<file path="src/rtl/mult_pkg.sv">
`default_nettype none
// ============================================================================
// Module      : mult_pkg
// Description : Shared types and helpers for the sequential N x M multiplier.
//               Holds the FSM state encoding and a counter-width function.
// Revision    : 1.0 - initial release
// ============================================================================
package mult_pkg;

   // FSM state encoding, fixed so that state values are stable across tools
   typedef enum logic [1:0] {
      IDLE = 2'd0,
      BUSY = 2'd1,
      DONE = 2'd2
   } state_e;

   // Number of bits needed to count 0..value-1 (never less than one bit)
   function automatic int clog2(input int value);
      int r;
      r = 0;
      for (int i = 0; i < 31; i++) begin
         if ((1 << i) < value) begin
            r = i + 1;
         end
      end
      if (r < 1) begin
         r = 1;
      end
      return r;
   endfunction

endpackage : mult_pkg
`default_nettype wire

</file>
<file path="src/rtl/mult_seq_nxm_if.sv">
`default_nettype none
// ============================================================================
// Module      : mult_seq_nxm_if
// Description : Operand / result handshake bundle of the sequential multiplier.
//               master = producer/consumer side, slave = multiplier side.
// Revision    : 1.0 - initial release
// ============================================================================
interface mult_seq_nxm_if #(
   parameter int N = 8,
   parameter int M = 8
);
   logic             in_valid;
   logic             in_ready;
   logic [N-1:0]     a;
   logic [M-1:0]     b;
   logic             sgn;
   logic             out_valid;
   logic             out_ready;
   logic [N+M-1:0]   y;

   modport master (
      output in_valid,
      output a,
      output b,
      output sgn,
      output out_ready,
      input  in_ready,
      input  out_valid,
      input  y
   );

   modport slave (
      input  in_valid,
      input  a,
      input  b,
      input  sgn,
      input  out_ready,
      output in_ready,
      output out_valid,
      output y
   );
endinterface : mult_seq_nxm_if
`default_nettype wire

</file>
<file path="src/rtl/mult_seq_nxm_addsub.sv">
`default_nettype none
// ============================================================================
// Module      : addsub_w
// Description : Combinational W-bit adder/subtractor. sub=1 gives x-z,
//               sub=0 gives x+z; result wraps modulo 2**W.
// Revision    : 1.0 - initial release
// ============================================================================
module addsub_w #(
   parameter int W = 8
) (
   input  wire logic [W-1:0] x,
   input  wire logic [W-1:0] z,
   input  wire logic         sub,
   output logic      [W-1:0] sum
);

   // Single add/subtract shared by every accumulation step
   always_comb begin
      sum = '0;
      if (sub) begin
         sum = x - z;
      end else begin
         sum = x + z;
      end
   end

endmodule : addsub_w
`default_nettype wire

</file>
<file path="src/rtl/mult_seq_nxm.sv">
`default_nettype none
// ============================================================================
// Module      : mult_seq_nxm
// Description : Sequential radix-2 shift-and-add multiplier, N-bit a by M-bit
//               b, unsigned or two's-complement, one multiplier bit per cycle.
//               Result is the full N+M-bit product, valid M edges after accept.
// Revision    : 1.0 - initial release
// ============================================================================
module mult_seq_nxm
   import mult_pkg::*;
#(
   parameter int N = 8,
   parameter int M = 8
) (
   input  wire logic          clk,
   input  wire logic          rst,
   mult_seq_nxm_if.slave      bus
);

   // One guard bit above the product keeps the signed subtract step exact
   localparam int C_ACC_W = N + M + 1;
   localparam int C_CNT_W = clog2(M);

   state_e               state_q, state_d;
   logic [N-1:0]         a_q, a_d;
   logic [M-1:0]         b_q, b_d;
   logic                 sgn_q, sgn_d;
   logic [C_CNT_W-1:0]   cnt_q, cnt_d;
   logic [C_ACC_W-1:0]   acc_q, acc_d;

   logic                 w_last;
   logic                 w_bit;
   logic                 w_sub;
   logic [C_ACC_W-1:0]   w_ext_a;
   logic [C_ACC_W-1:0]   w_addend;
   logic [C_ACC_W-1:0]   w_sum;
   logic                 w_unused_guard;

   // Current multiplier bit and whether it is the sign-weighted top bit
   assign w_last = (cnt_q == C_CNT_W'(M - 1));
   assign w_bit  = b_q[cnt_q];

   // Multiplicand extended to accumulator width, aligned at the current bit
   always_comb begin
      w_ext_a  = '0;
      w_addend = '0;
      if (sgn_q) begin
         w_ext_a = {{(M + 1){a_q[N-1]}}, a_q};
      end else begin
         w_ext_a = {{(M + 1){1'b0}}, a_q};
      end
      if (w_bit) begin
         w_addend = w_ext_a << cnt_q;
      end
   end

   // In signed mode the top multiplier bit carries weight -2**(M-1)
   assign w_sub = sgn_q & w_last;

   addsub_w #(
      .W (C_ACC_W)
   ) u_addsub (
      .x   (acc_q),
      .z   (w_addend),
      .sub (w_sub),
      .sum (w_sum)
   );

   // State, operand, counter and accumulator registers
   always_ff @(posedge clk or posedge rst) begin
      if (rst) begin
         state_q <= IDLE;
         a_q     <= '0;
         b_q     <= '0;
         sgn_q   <= 1'b0;
         cnt_q   <= '0;
         acc_q   <= '0;
      end else begin
         state_q <= state_d;
         a_q     <= a_d;
         b_q     <= b_d;
         sgn_q   <= sgn_d;
         cnt_q   <= cnt_d;
         acc_q   <= acc_d;
      end
   end

   // Next-state logic: accept in IDLE, one bit per edge in BUSY, hold in DONE
   always_comb begin
      state_d = state_q;
      a_d     = a_q;
      b_d     = b_q;
      sgn_d   = sgn_q;
      cnt_d   = cnt_q;
      acc_d   = acc_q;
      case (state_q)
         IDLE: begin
            if (bus.in_valid) begin
               a_d     = bus.a;
               b_d     = bus.b;
               sgn_d   = bus.sgn;
               cnt_d   = '0;
               acc_d   = '0;
               state_d = BUSY;
            end
         end
         BUSY: begin
            acc_d = w_sum;
            if (w_last) begin
               cnt_d   = '0;
               state_d = DONE;
            end else begin
               cnt_d = cnt_q + C_CNT_W'(1);
            end
         end
         DONE: begin
            // Result drains back to IDLE; a new accept needs a later edge
            if (bus.out_ready) begin
               state_d = IDLE;
            end
         end
         default: begin
            state_d = IDLE;
         end
      endcase
   end

   // Handshake outputs are pure decodes of the state register
   assign bus.in_ready  = (state_q == IDLE);
   assign bus.out_valid = (state_q == DONE);
   assign bus.y         = acc_q[N+M-1:0];

   // Guard bit only matters for intermediate sums, never for the product
   assign w_unused_guard = acc_q[C_ACC_W-1];

endmodule : mult_seq_nxm
`default_nettype wire

</file>
<file path="src/flat_wrapper.sv">
// flat-port wrapper written by rule: the top's interface ports become plain ports
module mult_seq_nxm_flat import mult_pkg::*;
#(
   parameter int N = 8,
   parameter int M = 8
)
  (clk, rst, bus_in_valid, bus_a, bus_b, bus_sgn, bus_out_ready, bus_in_ready, bus_out_valid, bus_y);
  mult_seq_nxm_if #(.N(N), .M(M)) bus_i ();
  input  wire logic clk;
  input  wire logic rst;
  input wire logic [$bits(bus_i.in_valid)-1:0] bus_in_valid;
  input wire logic [$bits(bus_i.a)-1:0] bus_a;
  input wire logic [$bits(bus_i.b)-1:0] bus_b;
  input wire logic [$bits(bus_i.sgn)-1:0] bus_sgn;
  input wire logic [$bits(bus_i.out_ready)-1:0] bus_out_ready;
  output wire logic [$bits(bus_i.in_ready)-1:0] bus_in_ready;
  output wire logic [$bits(bus_i.out_valid)-1:0] bus_out_valid;
  output wire logic [$bits(bus_i.y)-1:0] bus_y;
  assign bus_i.in_valid = bus_in_valid;
  assign bus_i.a = bus_a;
  assign bus_i.b = bus_b;
  assign bus_i.sgn = bus_sgn;
  assign bus_i.out_ready = bus_out_ready;
  assign bus_in_ready = bus_i.in_ready;
  assign bus_out_valid = bus_i.out_valid;
  assign bus_y = bus_i.y;
  mult_seq_nxm #(.N(N), .M(M)) u_core (.clk(clk), .rst(rst), .bus(bus_i));
endmodule
</file>
<file path="config.mk">
export PLATFORM = ihp-sg13g2
export DESIGN_NAME = mult_seq_nxm_flat
export DESIGN_NICKNAME = d
export VERILOG_FILES = /design/src/rtl/mult_pkg.sv /design/src/rtl/mult_seq_nxm_if.sv /design/src/rtl/mult_seq_nxm_addsub.sv /design/src/rtl/mult_seq_nxm.sv /design/src/flat_wrapper.sv
export SDC_FILE = /design/constraint.sdc
export NUM_CORES = 1
export LEC_CHECK = 0
export BUFFER_PORTS_ARGS = -buffer_cell sg13g2_buf_2
export CORE_ASPECT_RATIO = 1.4
export CORE_MARGIN = 20
export CORE_UTILIZATION = 30
export DETAILED_ROUTE_END_ITERATION = 7
export PLACE_DENSITY = 0.48
export SETUP_SLACK_MARGIN = 0.2
export SLEW_MARGIN = 20
export SYNTH_ARGS = -nofsm -noshare
export SYNTH_HDL_FRONTEND = slang
export SYNTH_HIERARCHICAL = 1
export SYNTH_SLANG_ARGS = --single-unit
</file>
<file path="constraint.sdc">
create_clock -name clk -period 3.4 [get_ports clk]
set_clock_uncertainty 0.1 [all_clocks]
set_input_delay 0.51 -clock clk [delete_from_list [all_inputs] [get_ports clk]]
set_output_delay 0.51 -clock clk [all_outputs]
set_load 0.05 [all_outputs]
</file>
==> impl_metrics.csv, run 1 <==
group,metric,value,unit
run_status,status,"finished clean",
detailed_routing,drc,0,
final_layout,area_delta_synth_final,8.554,%
hold_path,min_path_cells,1,
hold_path,hp-class,"reg -> reg",
final_layout,antennaDiodeCount,0,
global_route,grt_pass1_wl,18610,um
detailed_routing,firstDrtPassIters,4,
critical_path,critPathKind,"reg -> reg",
detailed_routing,wl,11700,um
hold_path,min_from,"u_core/b_q[5]",
global_route,grt_util_all_layers,4.955,%
global_route,grt_pass1_vias,2945,
final_layout,fillers,1320,
timing,timing.final.crit_share,85.10,%
timing,hold_viol_final,0,
yosys,yosysWarningCount,5,
global_route,grt_max_degree,9,
cts,clock_latency,180,ps
timing,worst_pin_slew,389.1,ps
critical_path,cp-startpoint,"u_core/cnt_q[1]",
critical_path,max_stage_delay,290,ps
critical_path,r2r-end,"u_core/acc_q[15]",
floorplan,start_util,30.93,%
detailed_routing,detail_route.wl_per_cell,24.37,um
timing,setup_viol,0,
floorplan,die_y,206.8,um
timing,period_needed,2893,ps
final_layout,nets,501,
yosys,avgSynthCellArea,13.67,um2
final_layout,final_common_cell,"inv_1",
placement,hpwl,9570,um
placement,gp_congestion,0.4973,
critical_path,reg2reg_from,"u_core/cnt_q[1]",
detailed_routing,drt_iter0_drc,163,
timing,rsz0062_at_grt,"no",
final_layout,multi_input_area,3612,um2
cts,cts_root_buf,"buf_8",
critical_path,timing.reg2reg.setup_slack,510,ps
final_layout,drive_gt1_share,12.50,%
floorplan,fp.dieArea,32900,um2
floorplan,num_io_pins,39,
critical_path,path_cells,"buf_1, mux2_1, nand2b_1, nand2_1, nor2_1, or4_2, nor3_2, or3_1, nand3_1, nor3_1, o21ai_1, nand3_1, a22oi_1, o21ai_1, xnor2_1, a22oi_1, inv_1",
timing,fmax,0.3456,GHz
floorplan,coreArea,19270,um2
timing,finalMaxSlewViolations,0,
yosys,synthCells,436,
critical_path,cp.arrival,2860,ps
detailed_routing,vias,2977,
cts,clk_pin_slew_worst_paths,30,ps
cts,cts_num_sinks,38,
critical_path,path_max_fanout,8,
cts,cts_buffer_depth,2,
global_route,antenna_found_initial,0,
placement,numPortBuffers,38,
detailed_routing,ant_nets,0,
detailed_routing,vias_per_cell,6.202,
yosys,syn_area,5960,um2
final_layout,regArea,1862,um2
critical_path,cp_slowest_cell,"dfrbpq_1",
floorplan,die_w,159.1,um
cts,cts_tree,"done",
critical_path,reg2regPathDepth,17,
floorplan,rows,43,
critical_path,endpoint_kind,"flop",
floorplan,num_tap_cells,0,
final_layout,fin_util,33.58,%
timing,relSlewSlack,84.48,%
hold_path,hold_end,"u_core/b_q[5]",
global_route,overflow,0,
yosys,synth_nets,457,
cts,cts_buffers,9,
cts,h-tree-depth,3,
timing,finalSetupTns,0,ps
final_layout,most-common-layout-cells,"42 x inv_1, 40 x o21ai_1, 38 x buf_2, 38 x dfrbpq_1, 34 x nor2_1",
timing,drv_fanout,0,
critical_path,start_kind,"flop",
job,drv_cap,0,
critical_path,required,3360,ps
## per-layer routing
metal | vias up | GRT usage [%] | wire (um)
Metal1 | 1611 | - | -
Metal2 | 1314 | 13.42 | 6820
Metal3 | 52 | 7.224 | 4562
Metal4 | 0 | 0 | 317
Metal5 | - | 0 | 0
## critical path: cells and delay by family (launching register included)
kind                      cells  cell delay (ps)
DFF                           1              290
muxes                         1              210
AOI/OAI and AO/OA             4              490
xor gates and xnor gates      1              110
and+or+nand+nor               9             1310
buffers and inverters         2              260
## worst max-delay path by stage
stage                       end
6_report       u_core/acc_q[15]
4_1_cts        u_core/acc_q[15]
5_1_grt        u_core/acc_q[15]
2_1_floorplan   u_core/acc_q[9]
3_3_place_gp   u_core/acc_q[15]
3_5_place_dp   u_core/acc_q[15]
## stage by stage
step,instances,setup slack (ps),cell area (um2),hold WS [ps]
after global routing,480,239.4,6470,236.1
final,480,506.5,6470,214.8
after detailed placement,463,397.9,6193,212.8
after floorplan,436,924.8,5960,195.5
after global placement,463,459.7,6193,214.5
after CTS,474,390.0,6416,220.0
## registers in the layout, indices dropped and copies added (netlist names)
name            count
u_core/a_q          8
u_core/acc_q       16
u_core/b_q          8
u_core/cnt_q        3
u_core/sgn_q        1
u_core/state_q      2
## area by class of cell
cell class / count / share of cell area [%]
inverter: 40 / 3.365
multi-input combinational: 325 / 55.83
timing repair buffer: 66 / 8.581
sequential: 38 / 28.77
clock inverter: 2 / 0.1683
clock buffer: 9 / 3.281
## what timing repair did
item	in CTS	in global routing
hold buffers	0	0
resized for setup	0	1
setup buffers	0	6
setup endpoints to repair	0	2
Power of run 1 is not shown: default switching activity piles up to over one toggle a cycle in this logic, so the estimate is an artifact.
==> run 2: changes to the inputs <==
--- a/config.mk
+++ b/config.mk
@@ -10,7 +10,7 @@
 export CORE_MARGIN = 20
 export CORE_UTILIZATION = 30
 export DETAILED_ROUTE_END_ITERATION = 7
-export PLACE_DENSITY = 0.48
+export PLACE_DENSITY_LB_ADDON = 0.05
 export SETUP_SLACK_MARGIN = 0.2
 export SLEW_MARGIN = 20
 export SYNTH_ARGS = -nofsm -noshare
==> run 2 against run 1 <==
Net effect: final cell count did not move; critical path depth fell by 2; clock-buffer cell count did not move; highest routed layer unchanged; die area did not move; critical path type unchanged; sequential share of layout area barely moved; fmax fell by 1.4%; first-iteration DRC count fell by 15%; worst setup slack got worse by 40 ps; design area barely moved; global-route usage rose by 0.30 points; core utilization barely moved; non-clock buffer count did not move.
==> impl_metrics.csv, run 2 (synthesized netlist as in run 1, its figures left out) <==
group,metric,value,unit
placement,hpwl,10110,um
final_layout,nets,501,
cts,cts_buffer_depth,2,
floorplan,fp.dieArea,32900,um2
critical_path,reg2reg_from,"u_core/cnt_q[0]",
global_route,antenna_found_initial,0,
job,drv_cap,0,
global_route,grt_max_degree,9,
floorplan,die_y,206.8,um
critical_path,r2r-end,"u_core/acc_q[15]",
timing,finalSetupTns,0,ps
final_layout,area_delta_synth_final,8.524,%
final_layout,largest_register_ff_count,16,
cts,hold_buffers,0,
global_route,grt_pass1_wl,19610,um
critical_path,cp.arrival,2900,ps
cts,clock_latency,170,ps
critical_path,path_max_fanout,8,
floorplan,num_io_pins,39,
final_layout,final_common_cell,"inv_1",
detailed_routing,wl,12500,um
detailed_routing,ant_nets,0,
detailed_routing,metal3_wirelength,5045,um
final_layout,largest_register,"u_core/acc_q",
detailed_routing,wl_metal4,162,um
run_status,status,"finished clean",
critical_path,critPathKind,"reg -> reg",
placement,numPortBuffers,38,
timing,hold_viol_final,0,
final_layout,most-common-layout-cells,"42 x inv_1, 40 x o21ai_1, 39 x buf_2",
final_layout,antennaDiodeCount,0,
floorplan,rows,43,
timing,timing.final.crit_share,86.27,%
timing,setup_viol,0,
cts,cts_tree,"done",
placement,gp_congestion,0.4913,
floorplan,die_w,159.1,um
detailed_routing,vias,2975,
cts,h-tree-depth,3,
timing,relSlewSlack,85.87,%
critical_path,endpoint_kind,"flop",
floorplan,start_util,30.93,%
global_route,grt_util_all_layers,5.253,%
cts,cts_buffers,9,
detailed_routing,detail_route.wl_per_cell,26.03,um
final_layout,drive_gt1_share,12.50,%
timing,rsz0062_at_grt,"no",
cts,ctsResizeCount,0,
detailed_routing,drt_iter0_drc,139,
global_route,grt_pass1_vias,2987,
detailed_routing,firstDrtPassIters,4,
cts,cts_root_buf,"buf_8",
critical_path,timing.reg2reg.setup_slack,470,ps
detailed_routing,vias_per_cell,6.198,
critical_path,cp-startpoint,"u_core/cnt_q[0]",
timing,drv_fanout,0,
timing,period_needed,2933,ps
critical_path,cp-endpoint,"u_core/acc_q[15]",
hold_path,hp-class,"reg -> reg",
timing,fmax,0.3409,GHz
critical_path,start_kind,"flop",
hold_path,min_from,"u_core/b_q[6]",
global_route,overflow,0,
final_layout,reg.largest.list,"u_core/acc_q x16, u_core/a_q x8, u_core/b_q x8",
timing,worst_pin_slew,354.3,ps
floorplan,coreArea,19270,um2
cts,clk_pin_slew_worst_paths,30,ps
critical_path,required,3360,ps
timing,finalMaxSlewViolations,0,
critical_path,reg2regPathDepth,15,
cts,cts_num_sinks,38,
detailed_routing,wl_metal2,7287,um
floorplan,num_tap_cells,0,
detailed_routing,drc,0,
run 2: final cells by class:
type,instances,area [um2]
repair buffers,66,557.0
fillers,1333,12800
clock inverters,2,10.89
flip-flops and latches,38,1862
multi-input cells,325,3609
clock buffers,9,212.3
inverters,40,217.7
run 2: metrics by stage:
step                worst slack [ps]  cells  area [um2]  hold slack (ps)  util, %
finish                         466.9    480        6468            214.8    33.57
floorplan                      924.8    436        5960            195.5        -
CTS                            455.9    477        6445            219.6    33.44
detailed placement             472.1    466        6222            211.8    32.29
global placement               462.7    466        6222            213.1    32.29
global route                   214.7    480        6468            228.1    33.57
run 2: worst min-delay path by stage:
stage | to | slack, ps | cells past startpoint
floorplan | u_core/acc_q[15] | 200 | 2
global placement | u_core/b_q[5] | 210 | 1
detailed placement | u_core/b_q[6] | 210 | 1
CTS | u_core/b_q[6] | 220 | 1
global route | u_core/b_q[6] | 230 | 1
finish | u_core/b_q[6] | 210 | 1
run 2: metal layers:
layer   part of all wire, %  up-vias  track usage (%)
Metal5                    0        -                0
Metal4                  1.3        0                0
Metal3                   40       32            7.601
Metal2                   58     1342            14.30
Metal1                    -     1601                -
run 2: critical path, cell delays in order (launching register included):
cell and delay [ps]:
dfrbpq_1 290, mux4_1 330, nand2b_2 150, nor2b_1 280, nor2_1 130, or3_1 170, a21o_1 140, a21oi_1 140
a221oi_1 180, o21ai_1 250, nand3_1 160, a22oi_1 160, o21ai_1 110, xnor2_1 110, a22oi_1 90, inv_1 40
run 2: what timing repair did:
action | CTS | global route
setup endpoints to repair | 0 | 1
hold endpoints to repair | 0 | 0
setup buffers | 0 | 3
Power of run 2 is left out for the same reason.
